Note: the PDK is modified. The flow below ran on IHP SG13G2 with a modified .lib file, in which the cells' delays, pin capacitances and power were randomly rescaled. The results are therefore not those of the original IHP SG13G2. The other PDK files (.lef, .gds, wire RC) are unchanged.

## config.mk

```make
export PLATFORM = ihp-sg13g2
export DESIGN_NAME = vmem_arbiter
export DESIGN_NICKNAME = d
export VERILOG_FILES = /design/src/rtl/gameconsole_pkg.sv /design/src/rtl/vmem_arbiter.sv
export SDC_FILE = /design/constraint.sdc
export NUM_CORES = 1
export LEC_CHECK = 0
export ABC_AREA = 1
export BUFFER_PORTS_ARGS = -buffer_cell sg13g2_buf_2
export CELL_PAD_IN_SITES_DETAIL_PLACEMENT = 2
export CELL_PAD_IN_SITES_GLOBAL_PLACEMENT = 2
export CORE_MARGIN = 24
export CORE_UTILIZATION = 24
export DETAILED_ROUTE_END_ITERATION = 10
export LIB_FILES = /design/modified/sg13g2_stdcell_typ_1p20V_25C.lib
export PLACE_DENSITY_LB_ADDON = 0.2
export SLEW_MARGIN = 20
export SYNTH_ARGS = -nofsm -noshare
export SYNTH_HDL_FRONTEND = slang
export SYNTH_SLANG_ARGS = --single-unit
```

## constraint.sdc

```tcl
create_clock -name clk -period 1.4 [get_ports clk]
set_input_delay 0 -clock clk [delete_from_list [all_inputs] [get_ports clk]]
set_output_delay 0 -clock clk [all_outputs]
set_load 0.05 [all_outputs]
```

## src/rtl/gameconsole_pkg.sv

```systemverilog
// Shared types and video memory map for the game console fabric.
// Requester ids, arbiter states and return-pipeline entry live here.
package gameconsole_pkg;

  typedef enum logic {
    REQ_CPU = 1'b0,
    REQ_DMA = 1'b1
  } req_id_e;

  typedef enum logic [1:0] {
    ST_IDLE = 2'd0,
    ST_OWN0 = 2'd1,
    ST_OWN1 = 2'd2
  } arb_state_e;

  typedef struct packed {
    logic    valid;
    req_id_e owner;
  } ret_t;

  localparam logic [31:0] VMEM_PARAM_BASE = 32'h0600_0000;
  localparam logic [31:0] VMEM_MAP_BASE   = 32'h0610_0000;
  localparam logic [31:0] VMEM_TILE_BASE  = 32'h0620_0000;
  localparam logic [31:0] VMEM_PAL_BASE   = 32'h0630_0000;

endpackage

```

## src/rtl/vmem_arbiter.sv

```systemverilog
// Two-port video memory arbiter: CPU and DMA share one memory port.
// Burst-limited ownership with round-robin tie break from idle.
module vmem_arbiter
  import gameconsole_pkg::*;
#(
  parameter int unsigned BURST_MAX = 16
) (
  input  logic        clk,
  input  logic        rst_n,
  input  logic        r0_req,
  input  logic        r0_we,
  input  logic [31:0] r0_addr,
  input  logic [31:0] r0_wdata,
  output logic        r0_gnt,
  output logic        r0_rvalid,
  output logic [31:0] r0_rdata,
  input  logic        r1_req,
  input  logic        r1_we,
  input  logic [31:0] r1_addr,
  input  logic [31:0] r1_wdata,
  output logic        r1_gnt,
  output logic        r1_rvalid,
  output logic [31:0] r1_rdata,
  output logic        mem_en,
  output logic        mem_we,
  output logic [31:0] mem_addr,
  output logic [31:0] mem_din,
  input  logic [31:0] mem_dout
);

  localparam logic [7:0] BMAX = 8'(BURST_MAX);

  arb_state_e state, state_nx;
  logic [7:0] cnt, cnt_nx;
  logic       rr_last;
  logic       gnt0, gnt1;
  logic       at_max;
  logic       xfer;
  logic       sel_we;
  logic [31:0] sel_addr, sel_wdata;
  ret_t       ret_q [2];

  assign at_max = (cnt >= BMAX);

  always_comb begin
    gnt0 = 1'b0;
    gnt1 = 1'b0;
    if (rst_n) begin
      unique case (state)
        ST_OWN0: begin
          if (r0_req && !(at_max && r1_req)) gnt0 = 1'b1;
          else if (r1_req)                   gnt1 = 1'b1;
        end
        ST_OWN1: begin
          if (r1_req && !(at_max && r0_req)) gnt1 = 1'b1;
          else if (r0_req)                   gnt0 = 1'b1;
        end
        default: begin
          if (r0_req && (!r1_req || rr_last)) gnt0 = 1'b1;
          else if (r1_req)                    gnt1 = 1'b1;
        end
      endcase
    end
  end

  // Staying with the same owner extends the burst; a new owner restarts it.
  always_comb begin
    state_nx = ST_IDLE;
    cnt_nx   = 8'd0;
    if (gnt0) begin
      state_nx = ST_OWN0;
      cnt_nx   = (state != ST_OWN0) ? 8'd1 :
                 at_max ? cnt : cnt + 8'd1;
    end else if (gnt1) begin
      state_nx = ST_OWN1;
      cnt_nx   = (state != ST_OWN1) ? 8'd1 :
                 at_max ? cnt : cnt + 8'd1;
    end
  end

  assign r0_gnt    = gnt0;
  assign r1_gnt    = gnt1;
  assign xfer      = gnt0 | gnt1;
  assign sel_we    = gnt1 ? r1_we    : r0_we;
  assign sel_addr  = gnt1 ? r1_addr  : r0_addr;
  assign sel_wdata = gnt1 ? r1_wdata : r0_wdata;

  always_ff @(posedge clk) begin
    if (!rst_n) begin
      state    <= ST_IDLE;
      cnt      <= 8'd0;
      rr_last  <= 1'b1;
      mem_en   <= 1'b0;
      mem_we   <= 1'b0;
      mem_addr <= 32'd0;
      mem_din  <= 32'd0;
      ret_q[0] <= '0;
      ret_q[1] <= '0;
    end else begin
      state    <= state_nx;
      cnt      <= cnt_nx;
      mem_en   <= xfer;
      mem_we   <= xfer & sel_we;
      if (xfer) begin
        rr_last  <= gnt1;
        mem_addr <= sel_addr;
        mem_din  <= sel_wdata;
      end
      ret_q[0].valid <= xfer & ~sel_we;
      ret_q[0].owner <= gnt1 ? REQ_DMA : REQ_CPU;
      ret_q[1]       <= ret_q[0];
    end
  end

  // Memory answers one cycle after the command, so the tail stage
  // lines up with mem_dout.
  assign r0_rvalid = ret_q[1].valid && (ret_q[1].owner == REQ_CPU);
  assign r1_rvalid = ret_q[1].valid && (ret_q[1].owner == REQ_DMA);
  assign r0_rdata  = r0_rvalid ? mem_dout : 32'd0;
  assign r1_rdata  = r1_rvalid ? mem_dout : 32'd0;

endmodule

```

## ihp-sg13g2_excerpts/config.mk

```make
# Excerpt of ihp-sg13g2/config.mk
# The design's config.mk overrides what is set with ?=.
export DONT_USE_CELLS += \
sg13g2_lgcp_1 \
sg13g2_sighold \
sg13g2_slgcp_1 \
sg13g2_dfrbp_2
export CORE_MARGIN ?= 17.5
export PLACE_DENSITY ?= 0.65
export MIN_ROUTING_LAYER    ?= Metal2
export MAX_ROUTING_LAYER    ?= Metal5
```

## ihp-sg13g2_excerpts/tech.lef

```lef
# Excerpt of ihp-sg13g2/lef/sg13g2_tech.lef
LAYER Metal1
  TYPE ROUTING ;
  DIRECTION HORIZONTAL ;
  PITCH 0.42 ;
  WIDTH 0.16 ;
END Metal1
LAYER Metal2
  TYPE ROUTING ;
  DIRECTION VERTICAL ;
  PITCH 0.48 ;
  WIDTH 0.20 ;
END Metal2
LAYER Metal3
  TYPE ROUTING ;
  DIRECTION HORIZONTAL ;
  PITCH 0.42 ;
  WIDTH 0.20 ;
END Metal3
LAYER Metal4
  TYPE ROUTING ;
  DIRECTION VERTICAL ;
  PITCH 0.48 ;
  WIDTH 0.20 ;
END Metal4
LAYER Metal5
  TYPE ROUTING ;
  DIRECTION HORIZONTAL ;
  PITCH 0.42 ;
  WIDTH 0.20 ;
END Metal5
# Excerpt of ihp-sg13g2/lef/sg13g2_stdcell.lef
SITE CoreSite
  CLASS CORE ;
  SIZE 0.48 BY 3.78 ;
END CoreSite
```

## ihp-sg13g2_excerpts/setRC.tcl

```tcl
# Excerpt of ihp-sg13g2/setRC.tcl
# kohm/um and pF/um, for estimates until the routed wires are extracted.
set_layer_rc -layer Metal2 -resistance 2.53519E-03 -capacitance 1.69121E-04
set_layer_rc -layer Metal3 -resistance 1.54329E-03 -capacitance 1.82832E-04
set_layer_rc -layer Metal4 -resistance 6.31424E-04 -capacitance 1.66454E-04
set_layer_rc -layer Metal5 -resistance 6.84051E-04 -capacitance 8.57431E-05
set_wire_rc -signal -resistance 2.07259E-03 -capacitance 1.73072E-04
set_wire_rc -clock -resistance 2.48603E-03 -capacitance 1.44812E-04
```

## ihp-sg13g2_excerpts/modified/cells.lib

```liberty
/* Modified .lib (not the original IHP SG13G2 values) */
/* Excerpt of the modified library that the flow read. It holds, for a selection of cell families,
   the type with the most instances after synthesis of the first run. Some cells of the worst setup
   path after synthesis of the first run are included. Some of that path's arcs have their delay
   table, with only the index points near the path's slews and loads. Further tables are examples,
   with their first few index points only. Other cells, attributes and tables are omitted. */
/* /design/modified/sg13g2_stdcell_typ_1p20V_25C.lib (modified) */
library (sg13g2_stdcell_typ_1p20V_25C) {
  delay_model : table_lookup;
  capacitive_load_unit (1,pf);
  leakage_power_unit : "1pW";
  time_unit : "1ns";
  voltage_unit : "1V";
  nom_voltage : 1.2;
  power_lut_template (POWER_7x7ds1) {
    variable_1 : input_transition_time;
    variable_2 : total_output_net_capacitance;
  }
  lu_table_template (TIMING_DELAY_7x7ds1) {
    variable_1 : input_net_transition;
    variable_2 : total_output_net_capacitance;
  }
  power_lut_template (passive_POWER_7x1ds1) {
    variable_1 : input_transition_time;
  }
  cell (sg13g2_a21oi_1) {
    area : 9.072;
    cell_leakage_power : 66.3967;
    pin (Y) {
      direction : "output";
      function : "!((A1*A2)+B1)";
      timing () {
        related_pin : "A1";
        timing_sense : negative_unate;
        timing_type : combinational;
        cell_rise (TIMING_DELAY_7x7ds1) {
          index_1 ("0.0186, 0.0966, 0.174");
          index_2 ("0.001, 0.0234");
          values ( \
            "0.0544158, 0.207295", \
            "0.0842714, 0.244948", \
            "0.100614, 0.276604" \
          );
        }
      }
    }
    pin (A1) {
      direction : "input";
      capacitance : 0.00229058;
    }
    pin (A2) {
      direction : "input";
      capacitance : 0.00231761;
    }
    pin (B1) {
      direction : "input";
      capacitance : 0.0021875;
    }
  }
  cell (sg13g2_and2_1) {
    area : 9.072;
    cell_leakage_power : 112.84;
    pin (X) {
      direction : "output";
      function : "(A*B)";
      timing () {
        related_pin : "A";
        timing_sense : positive_unate;
        timing_type : combinational;
        cell_rise (TIMING_DELAY_7x7ds1) {
          index_1 ("0.0186, 0.0966, 0.174");
          index_2 ("0.001, 0.0234, 0.039");
          values ( \
            "0.0609937, 0.124275, 0.164482", \
            "0.0906082, 0.154785, 0.194922", \
            "0.110042, 0.174979, 0.215324" \
          );
        }
      }
    }
    pin (A) {
      direction : "input";
      capacitance : 0.00246628;
    }
    pin (B) {
      direction : "input";
      capacitance : 0.00246004;
    }
  }
  cell (sg13g2_buf_1) {
    area : 7.2576;
    cell_leakage_power : 107.007;
    pin (X) {
      direction : "output";
      function : "A";
    }
    pin (A) {
      direction : "input";
      capacitance : 0.00230866;
    }
  }
  cell (sg13g2_buf_2) {
    area : 9.072;
    pin (X) {
      direction : "output";
      function : "A";
      timing () {
        related_pin : "A";
        timing_sense : positive_unate;
        timing_type : combinational;
        cell_rise (TIMING_DELAY_7x7ds1) {
          index_1 ("0.0186, 0.0966, 0.174");
          index_2 ("0.001, 0.0468, 0.078");
          values ( \
            "0.0784956, 0.176683, 0.237954", \
            "0.130912, 0.230612, 0.291816", \
            "0.164826, 0.266601, 0.327898" \
          );
        }
      }
    }
    pin (A) {
      direction : "input";
      capacitance : 0.00267165;
    }
  }
  cell (sg13g2_dfrbpq_1) {
    area : 48.9888;
    cell_leakage_power : 239.943;
    pin (Q) {
      direction : "output";
      function : "IQ";
      timing () {
        related_pin : "CLK";
        timing_sense : non_unate;
        timing_type : rising_edge;
        cell_rise (TIMING_DELAY_7x7ds1) {
          index_1 ("0.0186, 0.0966");
          index_2 ("0.001, 0.0234");
          values ( \
            "0.207895, 0.294669", \
            "0.257864, 0.345404" \
          );
        }
      }
    }
    pin (CLK) {
      direction : "input";
      capacitance : 0.00265889;
      internal_power () {
        rise_power (passive_POWER_7x1ds1) {
          index_1 ("0.0186, 0.0966");
          values ( \
            "0.0127038, 0.0122596" \
          );
        }
      }
    }
    pin (D) {
      direction : "input";
      capacitance : 0.00136284;
    }
    pin (RESET_B) {
      direction : "input";
      capacitance : 0.00488319;
    }
    ff (IQ,IQN) {
      clear : "RESET_B'";
      clocked_on : "CLK";
      next_state : "D";
    }
  }
  cell (sg13g2_inv_1) {
    area : 5.4432;
    cell_leakage_power : 48.5125;
    pin (Y) {
      direction : "output";
      function : "!(A)";
      internal_power () {
        related_pin : "A";
        rise_power (POWER_7x7ds1) {
          index_1 ("0.0186, 0.0966");
          index_2 ("0.001, 0.0234");
          values ( \
            "0.00138172, 0.0017768", \
            "0.00138131, 0.00155687" \
          );
        }
      }
    }
    pin (A) {
      direction : "input";
      capacitance : 0.00306817;
    }
  }
  cell (sg13g2_inv_4) {
    area : 10.8864;
    pin (Y) {
      direction : "output";
      function : "!(A)";
      timing () {
        related_pin : "A";
        timing_sense : negative_unate;
        timing_type : combinational;
        cell_fall (TIMING_DELAY_7x7ds1) {
          index_1 ("0.0186, 0.0966");
          index_2 ("0.001, 0.0936, 0.156");
          values ( \
            "0.0221199, 0.0980754, 0.145442", \
            "0.0434932, 0.160041, 0.21157" \
          );
        }
      }
    }
    pin (A) {
      direction : "input";
      capacitance : 0.0120066;
    }
  }
  cell (sg13g2_nand2_1) {
    area : 7.2576;
    cell_leakage_power : 80.4331;
    pin (Y) {
      direction : "output";
      function : "!(A*B)";
      timing () {
        related_pin : "A";
        timing_sense : negative_unate;
        timing_type : combinational;
        cell_fall (TIMING_DELAY_7x7ds1) {
          index_1 ("0.0186, 0.0966");
          index_2 ("0.001, 0.0234");
          values ( \
            "0.0334657, 0.137798", \
            "0.0587536, 0.183815" \
          );
        }
      }
    }
    pin (A) {
      direction : "input";
      capacitance : 0.00277049;
    }
    pin (B) {
      direction : "input";
      capacitance : 0.002859;
    }
  }
  cell (sg13g2_nor2_1) {
    area : 7.2576;
    cell_leakage_power : 58.0465;
    pin (Y) {
      direction : "output";
      function : "!(A+B)";
      internal_power () {
        related_pin : "B";
        rise_power (POWER_7x7ds1) {
          index_1 ("0.0186, 0.0966, 0.174");
          index_2 ("0.001, 0.0234, 0.039");
          values ( \
            "0.00191086, 0.00226826, 0.00227041", \
            "0.0018395, 0.00205158, 0.00208197", \
            "0.00197131, 0.00203266, 0.00204895" \
          );
        }
      }
    }
    pin (A) {
      direction : "input";
      capacitance : 0.00215888;
    }
    pin (B) {
      direction : "input";
      capacitance : 0.00207253;
    }
  }
  cell (sg13g2_nor2_2) {
    area : 10.8864;
    pin (Y) {
      direction : "output";
      function : "!(A+B)";
      timing () {
        related_pin : "B";
        timing_sense : negative_unate;
        timing_type : combinational;
        cell_rise (TIMING_DELAY_7x7ds1) {
          index_1 ("0.0186, 0.0966, 0.174");
          index_2 ("0.001, 0.0234, 0.039");
          values ( \
            "0.027023, 0.086406, 0.126128", \
            "0.0448789, 0.115921, 0.156535", \
            "0.054067, 0.140603, 0.18481" \
          );
        }
      }
    }
    pin (A) {
      direction : "input";
      capacitance : 0.00412036;
    }
    pin (B) {
      direction : "input";
      capacitance : 0.00397907;
    }
  }
  cell (sg13g2_nor3_1) {
    area : 9.072;
    pin (Y) {
      direction : "output";
      function : "!(A+B+C)";
      timing () {
        related_pin : "B";
        timing_sense : negative_unate;
        timing_type : combinational;
        cell_fall (TIMING_DELAY_7x7ds1) {
          index_1 ("0.174, 0.3294");
          index_2 ("0.001, 0.0234");
          values ( \
            "0.0621058, 0.138073", \
            "0.0804532, 0.184317" \
          );
        }
      }
    }
    pin (A) {
      direction : "input";
      capacitance : 0.0021378;
    }
    pin (B) {
      direction : "input";
      capacitance : 0.0021458;
    }
    pin (C) {
      direction : "input";
      capacitance : 0.00205812;
    }
  }
  cell (sg13g2_tiehi) {
    area : 7.2576;
    cell_leakage_power : 44.1302;
    pin (L_HI) {
      direction : "output";
      function : "1";
    }
  }
}
```

(results with the modified .lib)
Use of the excerpt's cells after synthesis of the first run --
Instances and area:
- nor2_1 | count 207, area of all instances 1502.3 µm²
- inv_1 | count 170, area of all instances 925.3 µm²
- nor3_1 | count 165, area of all instances 1496.9 µm²
- dfrbpq_1 | count 81, area of all instances 3968.1 µm²
- buf_1 | count 25, area of all instances 181.4 µm²
- buf_2 | count 14, area of all instances 127.0 µm²
- nand2_1 | count 12, area of all instances 87.1 µm²
- nor2_2 | count 8, area of all instances 87.1 µm²
- a21oi_1 | count 3, area of all instances 27.2 µm²
- inv_4 | count 2, area of all instances 21.8 µm²
- and2_1 | count 1, area of all instances 9.1 µm²
- tiehi | count 1, area of all instances 7.3 µm²
- types not in the excerpt (9) | count 133, area of all instances 1451.5 µm²
- all cells | count 822, area of all instances 9892.1 µm²

Slew, load and delay along the worst setup path after synthesis of the first run --
OpenSTA, ideal clock, no wires.
Launch: path type reg2reg, launch clock arrival 0.0000 ns
Arcs:
- dfrbpq_1 | pins CLK -> Q, transitions rise -> rise, slew at the input 0.0000 ns, fanout 1, load capacitance 0.0122 pF, cell delay 0.2394 ns
- inv_4 | pins A -> Y, transitions rise -> fall, slew at the input 0.0801 ns, fanout 4, load capacitance 0.0153 pF, cell delay 0.0556 ns
- nor2_2 | pins B -> Y, transitions fall -> rise, slew at the input 0.0382 ns, fanout 2, load capacitance 0.0063 pF, cell delay 0.0462 ns
- nor2b_2 | pins A -> Y, transitions rise -> fall, slew at the input 0.0427 ns, fanout 2, load capacitance 0.0055 pF, cell delay 0.0281 ns
- nand2_1 | pins A -> Y, transitions fall -> rise, slew at the input 0.0226 ns, fanout 1, load capacitance 0.0028 pF, cell delay 0.0323 ns
- nand2_1 | pins A -> Y, transitions rise -> fall, slew at the input 0.0353 ns, fanout 1, load capacitance 0.0039 pF, cell delay 0.0528 ns
- nor2_2 | pins B -> Y, transitions fall -> rise, slew at the input 0.0436 ns, fanout 3, load capacitance 0.0083 pF, cell delay 0.0534 ns
- nor2_2 | pins B -> Y, transitions rise -> fall, slew at the input 0.0490 ns, fanout 1, load capacitance 0.0086 pF, cell delay 0.0342 ns
- buf_8 | pins A -> X, transitions fall -> fall, slew at the input 0.0314 ns, fanout 7, load capacitance 0.0168 pF, cell delay 0.1046 ns
- nor2b_2 | pins A -> Y, transitions fall -> rise, slew at the input 0.0313 ns, fanout 1, load capacitance 0.0089 pF, cell delay 0.0504 ns
- buf_8 | pins A -> X, transitions rise -> rise, slew at the input 0.0491 ns, fanout 10, load capacitance 0.0504 pF, cell delay 0.1261 ns
- buf_2 | pins A -> X, transitions rise -> rise, slew at the input 0.0552 ns, fanout 10, load capacitance 0.0692 pF, cell delay 0.2460 ns
- nor3_1 | pins B -> Y, transitions rise -> fall, slew at the input 0.2094 ns, fanout 1, load capacitance 0.0022 pF, cell delay 0.0706 ns
- nor2_1 | pins A -> Y, transitions fall -> rise, slew at the input 0.0468 ns, fanout 1, load capacitance 0.0021 pF, cell delay 0.0498 ns
- nor2_1 | pins B -> Y, transitions rise -> fall, slew at the input 0.0343 ns, fanout 1, load capacitance 0.0014 pF, cell delay 0.0236 ns
At the end point: arrival 1.2131 ns, data required time 1.2375 ns, setup slack 0.0244 ns

(results with the modified .lib)
==> results of run 1 <==
[cell usage after synthesis (all sizes together)]
master	instances	share of area (%)
tiehi	1	0.073
buf	55	6.5
nand2	13	0.99
inv	175	9.8
a21oi	3	0.28
and2	1	0.092
nand3	2	0.18
dfrbpq	81	40
nor3	167	15
nand2b	1	0.092
nor2	215	16
nor2b	108	10
[what timing repair did]
item / 4_1_cts / 5_1_grt
pin swaps: 15 / 38
cloned: 0 / 0
resized for setup: 171 / 278
setup endpoints to repair: 126 / 138
hold buffers: 130 / 1
setup buffers: 11 / 8
hold endpoints to repair: 66 / 1
[final timing paths]
path               start          end
max             state[0]  mem_addr[5]
min reg2reg  ret_q[0][0]  ret_q[0][2]
max reg2reg     state[0]  mem_addr[5]
min               r0_req      rr_last
[report_power, final]
group	internal [W]	switching (W)
Sequential	0.00391	0.0000767
Clock	0.00212	0.000831
Combinational	0.00137	0.00127
[logic make-up (layout without fill, tap and decap cells)]
family,count (synthesis),count (layout)
AND/OR/NAND/NOR,507,507
AO/OA/AOI/OAI,3,3
other,1,81
buffers and inverters,230,745
flip-flops,81,81
[per-layer routing]
layer / GRT usage, % / share of wire, % / vias up
Metal5: 0 / 0 / -
Metal4: 0.1038 / 1.2 / 0
Metal3: 12.83 / 40 / 60
Metal2: 22.75 / 58 / 3265
Metal1: - / - / 3615
[registers in the layout, summed over array words and instances, names as in the netlist]
name	cells
mem_din	32
rr_last	1
mem_we	1
mem_en	1
state	2
cnt	8
ret_q	4
mem_addr	32
[per-stage QoR]
stage	utilization [%]	worst slack (ns)
2_1_floorplan	-	0.02440
3_3_place_gp	33.39	-0.05196
3_5_place_dp	33.39	-0.1016
4_1_cts	43.99	-0.1448
5_1_grt	48.85	-0.2100
6_report	48.85	-0.08955
[final cells by class]
class | instances | area [sq um] | share of cell area [%]
clock buffer | 32 | 885.4 | 4.467
inverter | 175 | 1020 | 5.144
multi-input combinational | 510 | 5202 | 26.24
sequential | 81 | 3974 | 20.05
tie | 81 | 587.9 | 2.966
timing repair buffer | 538 | 8154 | 41.14
[worst min-delay path, delay by kind of cell]
family	cells	cell delay [ns]
buf+inv	3	0.29
simple gates	4	0.21
==> results, run 1 <==
- Walking the worst path, the cells encountered are inv_4 -> nor2_2 -> nor2b_2 -> nand2_2 -> nand2_2 -> nor2_2 -> nor2_2 -> nor2b_2 -> buf_8 -> buf_16 -> inv_16 -> buf_16 -> nor2b_2 -> nor3_2 -> nor2_2.
- The worst register-to-register path has a setup slack of -0.09 ns.
- The delay of the slowest critical-path stage is between 0.2 and 0.3 ns.
- The clock latency of the later-clocked register in the worst-skew pair is between 0.4 and 0.5 ns.
- The number of global-route vias before repair is between 7,000 and 8,000.
- Summed over all nets, wire length on Metal4 after detailed routing comes to around 530 um.
- The post-synthesis cell area is approximately 9900 sq um.
- The share of post-route cells with drive strength above 1 is a little under half.
- Setup repair after global routing could not meet its margin everywhere.
- TritonCTS built the clock tree.
- The die span in y is between 200 and 300 um.
- Synthesis produced 822 cells.
- The flow ran to the end, but the final reports show violations.
- After synthesis, flip-flops and latches occupy around 40% of the total area.
- The max-fanout violation count was 1.
- After global routing the overflow that remains totals 0.
- The first global-routing pass estimated 60,560 um of wire.
- The final standard cell count with taps included and fillers excluded is approximately 1,400.
- Once detailed placement completed, the half-perimeter wirelength came to between 30,000 and 40,000 um.
- The clock passes through at most 2 buffers.
- Total power for the finished layout comes to between 0.009 and 0.01 W.
- After floorplanning, the core was sized to cover about 40,000 sq um.
- The number of remaining DRC errors is 0.
- The checks that failed: fanout limit, setup timing.
- The worst slew margin relative to its limit is between 90% and 100%.
- Adding up every negative setup slack in the final design gives -2.005 ns.
- The synthesized-area fraction occupied by xor and xnor cells is 0%.
- After clock tree synthesis, the clock-pin slew on the worst setup and hold paths is around 0.050 ns.
- The slowest library cell on the worst path is dfrbpq_2.
- The instance count after placement with tap cells included is around 1,200.
- The DRC marker count from the first detailed-route iteration is 377.
- The post-detailed-route via-to-cell ratio is between 4 and 5.
- The number of max-slew violations in the final report is 0.
- Dividing the detail-routed wire length by the instance count gives 31.99 um.
- A synthesized cell averages around 12 sq um.
- Of the available clock period, the critical path in the final layout requires 106.4%.
- Across the run, the number of max-cap violations was 0.
- The maximum clock frequency is between 0.6 and 0.7 GHz.
- Data on the critical path is required at its endpoint by ~1.7 ns.
- The wire length on Metal3 is 18,340 um.
- In this run the static leakage power is around 1200 nW.
- The length in cells of the worst reg-to-reg path is 15.
- Leaving out fill and tap cells, the most frequent cells in the layout are 258 x buf_2, 165 x inv_1, 131 x dlygate4sd3_1, 118 x nor3_1, 116 x nor2_2.
- The tap cell instance count is 0.
- The horizontal die dimension is about 250 um.
- The via count is a little under 7,000.
- The site row count is 53.
- The share of the synthesized area in compound gates (AO/OA/AOI/OAI) is 0.2751%.
- The type of element launching the critical path is a flip-flop.
- The post-layout net count is 1,570.
- Counting flops and latches in the post-synthesis netlist gives just over 80.
- The library cell used as clock root buffer is buf_8.
- At the end of routability-driven placement, the weighted congestion stood at between 0.6 and 0.7.
- The initial core utilization is between 20% and 30%.
- The worst-case hold slack is roughly 0.15 ns.
- In this run the cell area measured after placement is around 14,000 sq um.
- The post-synthesis share of cell area spent on and, or, nand and nor gates is a little over two fifths.
- After detailed routing, the wire length on Metal2 is 26,470 um.
- The remaining antenna violation count is 0.
- After routing the design area is ~20,000 sq um.
- In this run the number of cells on the critical path is 15.
- The floorplan step defined a die boundary enclosing roughly 63,000 sq um.
- The hold violation count in the final report came to 0.
- The critical path contains buffers and inverters numbering 5 combined.
- The shortest period the worst path allows is roughly 1.5 ns.
- The number of port buffers is 299.
- The endpoint class of the critical path is a flip-flop.
- The share of cell area taken by muxes after synthesis is 0%.
- The aggregate global-route resource usage is between 8 and 9%.
- The pin count of the biggest net entering global routing is 17.
- The initial antenna violation count is 0.
- Power spread over the standard cell area amounts to ~480 nW/um^2.
- The CTS H-tree depth is 4.
- IR analysis of the VDD net gives a maximum drop of roughly 17,000 uV.
- The most prevalent standard cell on the critical path is nor2_2.
- The path class of the tightest hold or removal check is input pin to flip-flop.
- The number of buffers added by the clock tree synthesis step is 17.
- In the post-route analysis, the smallest setup slack over all paths is -0.08955 ns.
- The critical path is of the flip-flop to flip-flop type.
- Wires add up to about 45,000 um.
- The largest delay contributor family on the critical path is buffers and inverters.
- By area, the combinational part of the netlist is dominated by simple AND/OR/NAND/NOR gates.
- The tree built by TritonCTS fans out to between 80 and 90 sinks.
- The library cell used most frequently in the layout, excluding fill and tap cells, is buf_2.
- The filler cells instantiated in the layout total 2,613.
- During I/O placement, the number of pins put on the boundary was 300.
- The measured slew at the worst slew-check pin is about 0.25 ns.
- The diode insertion count for antenna repair is 0.
- The number of warnings printed during yosys synthesis is 1.
- The pre-antenna-repair detailed-routing pass consisted of 4 iterations.
- The total setup violations reported at the end of the flow is roughly 70.
- The distinct cell type count of the synthesized netlist is 21.
- The final clock skew is roughly 0.0029 ns.
- Compared with the post-synthesis result, the final layout area differs by 100.4%.
- Counting instances, the worst hold path has a depth of 7.
- The data arrival time of the worst path is roughly 1.8 ns.
- Along the worst path, the maximum fanout reaches 7.
Power figures use the tool's default switching activity.
==> inputs of run 2 (changes only) <==
--- a/constraint.sdc
+++ b/constraint.sdc
@@ -3,2 +3,2 @@
 set_output_delay 0 -clock clk [all_outputs]
-set_load 0.05 [all_outputs]
+set_load 0.02 [all_outputs]
(results with the modified .lib)
==> run 2 against run 1 <==
The flow still finishes with violations (fanout limit, setup timing). Via count is 0.42% lower. Critical path depth stayed put. Sequential power hardly changed. Core utilization is 3.0 points lower. Global-route usage is 0.21 points lower. Wire length is 5.0% lower. Worst setup slack better by 0.012 ns. Maximum frequency is 0.80% higher. Die area stayed put. Clock skew hardly changed. Largest cell class unchanged. Largest power group unchanged.
==> results, run 2 (same netlist as run 1, synthesis figures left out) <==
- The area of the core region is 40,580 sq um.
- Along the worst hold path, the cell count comes to 7.
- After the last flow step, the layout net total stands at around 1,600.
- The routed design could run at a clock period as short as between 1 and 1.5 ns.
- The tap cell instance count is 0.
- From synthesis to final layout, the design area changed by 88.21%.
- The filler cell count is ~2,700.
- In the post-route analysis, the smallest setup slack over all paths is -0.07778 ns.
- The cell area after placement is between 10,000 and 15,000 sq um.
- The total iterations of the first detailed-routing run is 4.
- The pin count of the biggest net entering global routing is 17.
- The worst setup path is launched from a flip-flop.
- The number of max-slew violations in the final report was 0.
- The CTS H-tree depth is 4.
- The congestion estimate from routability-driven global placement came to between 0.5 and 0.6.
- The largest individual stage delay along the critical path comes from the cell dfrbpq_2.
- The diode insertion count for antenna repair is 0.
- The path with the worst hold slack has its endpoint at rr_last.
- In this design, the stage delay of the slowest critical-path cell is roughly 0.27 ns.
- The final wirelength is ~43,000 um.
- Clock tree synthesis inserted a total of 17 buffers.
- The post-placement setup slack is -0.08730 ns.
- The worst-case register-to-register setup slack is -0.08 ns.
- The length in cells of the worst reg-to-reg path is 15.
- Once the floorplan was initialized, standard cells occupied ~24% of the core.
- The tree is rooted in a buf_8.
- The max-fanout violation count was 1.
- Of the cells placed in the final design, the portion with a size suffix greater than 1 is between 40 and 50%.
- The critical path contains buffers and inverters numbering 5 combined.
- Global routing used between 8 and 9% of the available tracks across all layers.
- Walking the worst path, the cells encountered are inv_4 -> nor2_2 -> nor2b_2 -> nand2_1 -> nand2_1 -> nor2_2 -> nor2_2 -> nor2b_2 -> buf_8 -> buf_16 -> inv_16 -> buf_1 -> nor2b_2 -> nor3_1 -> nor2_1.
- The final total power is a little over 0.009 W.
- The first global-routing pass estimated between 50,000 and 60,000 um of wire.
- The library cells used most frequently in the layout, excluding fill and tap cells, are 309 x buf_2, 166 x inv_1, 148 x nor2_1, 131 x dlygate4sd3_1, 126 x nor3_1.
- The worst-case hold slack is approximately 0.14 ns.
- The average detailed-routed wire length per instance is between 30 and 40 um.
- The number of port buffers is approximately 300.
- The tightest min-delay check is of the input pin to flip-flop type.
- The DRC marker count from the first detailed-route iteration is 300.
- The count of nets left with antenna violations once routing finished came out at 0.
- The final clock skew is slightly below 0.003 ns.
- The run finished, with violations left.
- The via count is ~7,000.
- The sink count of the clock tree is 81.
- The floorplan has 53 rows.
- Setup repair after global routing could not meet its margin everywhere.
- Once detailed placement completed, the half-perimeter wirelength came to 30,390 um.
- The clock latency of the later-clocked register in the worst-skew pair is around 0.44 ns.
- The areal power density over the cells is between 400 and 500 nW/um^2.
- The endpoint identified for the worst register-to-register timing path is mem_addr[8].
- The measured slew at the worst slew-check pin is 0.2442 ns.
- Leaving out fill and tap cells, the most frequent cell in the layout is buf_2.
- The die is 251.0 um tall.
- The horizontal die dimension is around 250 um.
- In this run the worst path has a maximum fanout of 7.
- The hold violation count in the final report is 0.
- The portion of the clock cycle consumed by the worst path in the final layout is 105.6%.
- The required time of the critical path is about 1.7 ns.
- The data arrival time of the worst path is 1.76 ns.
- The clock transition at the registers of the reported paths is 0.05 ns.
- For this run the aggregate overflow at the end of global routing stands at 0.
- Across the VDD grid, the largest voltage drop is around 17,000 uV.
- Using the TritonRoute via totals, the vias-per-cell ratio works out to between 4 and 5.
- The beginning of the worst hold path is r0_req.
- Max-cap violations in this run came to 0.
- The worst pin sits at a relative slew slack of about 90%.
- STA classifies the critical path endpoint as a flip-flop.
- The source of the worst register-to-register timing path is state[0].
- The startpoint-to-endpoint class of the critical path is flip-flop to flip-flop.
- The initial antenna violation count is 0.
- In this run the deepest clock path goes through 2 buffers.
- The clock tree from TritonCTS is built.
- The number of global-route vias before repair is 7,560.
- The maximum clock frequency is between 0.6 and 0.7 GHz.
- 300 I/O pins were placed.
- The setup TNS after final layout is -2.120 ns.
- The cell family contributing the most delay on the critical path is simple AND/OR/NAND/NOR gates.
- The number of remaining DRC errors is 0.
- The total setup violations reported at the end of the flow is 66.
- In this run the static leakage power is ~1200 nW.
- The die covers 63,010 sq um.
- The checks that failed: fanout limit, setup timing.
- The finished layout cell area is between 15,000 and 20,000 sq um.
- The largest registers in the layout are mem_addr x32, mem_din x32, cnt x8.
-- run 2: cell types whose count changed in the layout (fill, tap and decap cells not counted), moves of 45 or more --
cell / previous run / this run
buf_8: 93 / 48
buf_2: 258 / 309
nor2_2: 116 / 67
nor2_1: 99 / 148
-- run 2: per-layer routing --
layer	part of all wire, %	global-route usage [%]	vias up	wire length (um)
Metal5	0	0	-	0
Metal4	1.6	0.1384	0	688
Metal3	41	12.65	88	17730
Metal2	57	22.01	3206	24620
Metal1	-	-	3617	-
-- run 2: how the worst max path moves through the flow --
stage	startpoint	end	slack (ns)	cells after the start
after CTS	cnt[7]	r1_gnt	-0.12	9
after detailed placement	state[0]	mem_din[20]	-0.09	13
after global routing	cnt[6]	mem_addr[8]	-0.19	13
after floorplan	state[0]	mem_addr[31]	0.05	15
after global placement	state[0]	mem_addr[31]	-0.07	13
final	state[0]	mem_addr[8]	-0.08	15
-- run 2: final cells by class --
cell class | count | area (sq um) | area share [%]
clock buffer | 32 | 885.4 | 4.756
inverter | 175 | 1007 | 5.409
multi-input combinational | 510 | 4939 | 26.53
tie | 81 | 587.9 | 3.158
sequential | 81 | 3977 | 21.36
timing repair buffer | 540 | 7221 | 38.79
-- run 2: through the flow --
step | instances | util, %
2_1_floorplan | 902 | -
3_3_place_gp | 1235 | 33.35
3_5_place_dp | 1235 | 33.35
4_1_cts | 1412 | 43.23
5_1_grt | 1419 | 45.88
6_report | 1419 | 45.88
-- run 2: worst min-delay path: cells and delay by family --
kind                   cells  cell delay [ns]
AND/OR/NAND/NOR            4             0.23
buffers and inverters      3             0.29
-- run 2: power by group --
group          switching [W]  internal (W)  total (W)
registers          0.0000747       0.00391    0.00398
logic               0.000947       0.00120    0.00215
clock network       0.000823       0.00211    0.00294
total                0.00184       0.00722    0.00907
-- run 2: timing repair --
action                                  in CTS  in global routing
pin swaps                                   18                 30
resized for setup                          115                141
hold buffers                               131                  0
endpoints found under the hold margin       66                  0
setup buffers                               14                  7
endpoints found under the setup margin     124                115
==> inputs of run 3 (changes only) <==
ABC_AREA = 0   (was 1)
CORE_UTILIZATION = 26   (was 24)
(results with the modified .lib)
==> run 3 against run 2 <==
Largest cell class unchanged. First-iteration DRC count increased by 15%. Worst hold slack got worse by 0.11 ns. Non-clock buffer count increased by 35. Wire length increased by 0.56%. Clock skew increased by 0.0047 ns. Largest power group unchanged. The run still ends with fanout limit, setup timing unresolved.
==> results, run 3 <==
- Dividing the detail-routed wire length by the instance count gives about 34 um.
- The most frequent standard cell in the layout excluding fill and tap cells is buf_2.
- From bottom edge to top edge, the die measures about 240 um.
- The static leakage is around 1100 nW.
- After detailed routing, the number of remaining DRC violations is 0.
- The internal power of the cells totals between 0.007 and 0.008 W.
- Of the available clock period, the critical path in the final layout requires 139.9%.
- The run finished, with violations left.
- Global routing used between 9 and 10% of the available tracks across all layers.
- Of all nets on the critical path, the largest fanout is 2.
- Counting along the longest clock path gives a buffer depth of 2.
- The layout has 2,402 filler cells.
- The max-fanout violation count came to 1.
- The floorplan step defined a die boundary enclosing 59,560 sq um.
- The first routing iteration left ~340 violations.
- Cells fill roughly half of the core in the end.
- Setup violations remaining at the end of the flow were counted as 80.
- The number of global-route vias before repair is roughly 7,400.
- The post-synthesis area per instance is about 15 sq um.
- The via count is ~6,600.
- In this run the count of I/O pins placed on the die edge is 300.
- The floorplan has 51 rows.
- The first global-routing pass estimated between 50,000 and 60,000 um of wire.
- At the pin with the least slew margin, the transition time is around 0.32 ns.
- The areal power density over the cells is ~490 nW/um^2.
- The largest registers in the layout are mem_addr x32, mem_din x32, cnt x8.
- For this run, the number of Yosys warnings is 1.
- The maximum clock frequency is about 0.51 GHz.
- The cell sitting at the root of the clock tree is a buf_8.
- The horizontal die dimension is around 240 um.
- The worst-case IR drop observed on VDD is between 10,000 and 15,000 uV.
- The number of antenna diodes in the final layout is 0.
- The aggregate global routing overflow is 0.
- The tree built by TritonCTS fans out to 81 sinks.
- Counting the buffers created by CTS gives 17.
- After layout, the worst setup slack is -0.5591 ns.
- The endpoint class of the critical path is an output port.
- Combinational cells account for 22.9% of the total power.
- The detailed router put a total of 23,470 um of wire on Metal2.
- The commonest cells after synthesis are 103 x and2_1, 98 x nand2_1, 81 x dfrbpq_1, 65 x a22oi_1, 46 x a21oi_1.
- The final clock skew is ~0.0076 ns.
- Relative to the synthesized area, the layout overhead comes to 83.97%.
- The area of the core region is approximately 38,000 sq um.
- For this run, the slowest stage of the critical path takes 0.34 ns.
- The share of the Yosys chip area taken by registers is 39.72%.
- The number of instances in the synthesized netlist is between 600 and 700.
- The switching power of the nets is approximately 0.0017 W.
- The net switching fraction of the power is around a fifth.
- The kind of path behind the tightest hold check is input pin to flip-flop.
- The share of post-route cells with drive strength above 1 is 40.45%.
- Summed over all instances, the cell type with the most area after synthesis is dfrbpq_1.
- During tapcell insertion the tool placed 0 well taps.
- The final HPWL from detailed placement is between 30,000 and 40,000 um.
- The number of max-slew violations in the final report is 0.
- The worst setup path is launched from a flip-flop.
- The post-placement setup slack is -0.3155 ns.
- Summed over all nets, wire length on Metal4 after detailed routing comes to 871 um.
- The top cell type by area accounts for between 30 and 40% of the synthesized area.
- In the post-synthesis netlist, the biggest area contributors are dfrbpq_1 40%, and2_1 9.4%, nand2_1 7.1%.
- The clock latency of the later-clocked register in the worst-skew pair is between 0.4 and 0.5 ns.
- The initial antenna violation count is 0.
- The CTS H-tree depth is 4.
- Leaving out fill and tap cells, the most frequent cells in the layout are 303 x buf_2, 135 x dlygate4sd3_1, 98 x and2_1, 81 x tiehi, 79 x dfrbpq_1.
- Data on the critical path is required at its endpoint by roughly 1.4 ns.
- Setup repair after global routing could not meet its margin everywhere.
- The area of the multi-input gates is between 5000 and 6000 sq um.
- The final reports fail on fanout limit, setup timing.
- The startpoint-to-endpoint class of the critical path is flip-flop to output port.
- The data arrival time of the worst path is just under 2 ns.
- The pin count of the biggest net entering global routing is 17.
- Synthesis inferred between 80 and 90 register bits.
- The pre-antenna-repair detailed-routing pass consisted of 4 iterations.
- The completed layout was analyzed and its total power is slightly below 0.009 W.
- The most used standard cell by instance count after synthesis is and2_1.
- Summing every instance area after synthesis gives ~10000 sq um.
- Summing all flip-flop and latch instances after layout gives slightly below 4000 sq um.
- At the end of routability-driven placement, the weighted congestion stood at 0.6210.
- The worst slew margin relative to its limit is between 80% and 90%.
- The wire length on Metal3 is between 15,000 and 20,000 um.
- The post-layout net count is 1,436.
- The signal on the critical path passes through nor4_2 -> mux2_2 -> o21ai_1 -> nand3_1 -> buf_2 -> inv_4 -> buf_8.
- The shortest period the worst path allows is between 1.5 and 2 ns.
- The clock tree from TritonCTS is built.
- The slowest library cell on the worst path is mux2_2.
- In this run the remaining antenna-violating nets after routing total 0.
- The relative contribution of the clock network to total power is between 30% and 40%.
- Per report_power, the sequential group accounts for 43.8% of the total.
- The distinct cell type count of the synthesized netlist is 28.
- The number of max-capacitance violations reported is 0.
- The post-detailed-route via-to-cell ratio is ~5.2.
- The final wirelength is ~43,000 um.
- Port buffering added between 200 and 300 buffers.
- The clock transition at the registers of the reported paths is about 0.040 ns.
- The dominant synthesized flop cell is dfrbpq_1.
- The hold violation count in the final report is 0.
- For this configuration, the core starts out at a cell density of about a quarter.
run 3: path summary, 6_finish.rpt:
kind | start | endpoint | slack (ns) | cells after the start
setup / recovery | cnt[6] | r1_gnt | -0.56 | 7
hold / removal | r1_wdata[4] | mem_din[4] | 0.03 | 4
setup reg to reg | cnt[6] | mem_din[25] | -0.43 | 8
hold reg to reg | ret_q[0][0] | ret_q[0][2] | 0.33 | 1
run 3: metrics by stage:
| step | area (sq um) | instances | TNS, ns | hold slack (ns) |
|---|---|---|---|---|
| 2_1_floorplan | 10600 | 737 | -13.46 | 0.08788 |
| 3_3_place_gp | 13440 | 1085 | -15.83 | 0.2267 |
| 3_5_place_dp | 13440 | 1085 | -17.91 | 0.2350 |
| 4_1_cts | 17000 | 1270 | -26.80 | 0.001420 |
| 5_1_grt | 18390 | 1283 | -35.13 | 0.01300 |
| 6_report | 18390 | 1283 | -26.69 | 0.03144 |
run 3: logic make-up (layout without fill, tap and decap cells):
family,count (synthesis),in the layout,share of synthesized area (%)
simple gates,225,225,18.76
compound gates,207,207,22.46
buf+inv,104,650,11.91
flops,81,81,39.72
mux,34,34,6.356
xor+xnor,5,5,0.7264
other cells,1,81,0.07264
run 3: layout make-up:
| class | instances | area share (%) |
|---|---|---|
| clock buffers | 32 | 4.816 |
| inverters | 43 | 1.303 |
| multi-input cells | 471 | 28.11 |
| flip-flops and latches | 81 | 21.60 |
| tie cells | 81 | 3.197 |
| repair buffers | 575 | 40.98 |
run 3: power by group through the flow:
stage	Clock, W	Sequential [W]	Combinational [W]
after floorplan	0	0.00403	0.000746
after global routing	0.00314	0.00392	0.00220
after detailed placement	0	0.00395	0.00135
after global placement	0	0.00395	0.00133
final	0.00297	0.00391	0.00204
after CTS	0.00303	0.00391	0.00174
run 3: timing repair:
item / CTS / global route
setup buffers: 20 / 20
resized for setup: 42 / 169
hold buffers: 135 / 0
pin swaps: 5 / 45
endpoints found under the setup margin: 126 / 131
hold endpoints to repair: 72 / 0
run 3: worst max-delay path: cells and delay by family (launching register included):
kind	cells	cell delay [ns]
buffers and inverters	3	0.37
flip-flops	1	0.26
AND/OR/NAND/NOR	2	0.36
AO/OA/AOI/OAI	1	0.19
multiplexers	1	0.34
run 3: per-layer routing:
metal / GRT usage, % / vias to the layer above / part of all wire [%]
Metal5: 0 / - / 0
Metal2: 22.63 / 3116 / 54
Metal4: 0.1396 / 0 / 2.0
Metal3: 14.29 / 88 / 44
Metal1: - / 3443 / -
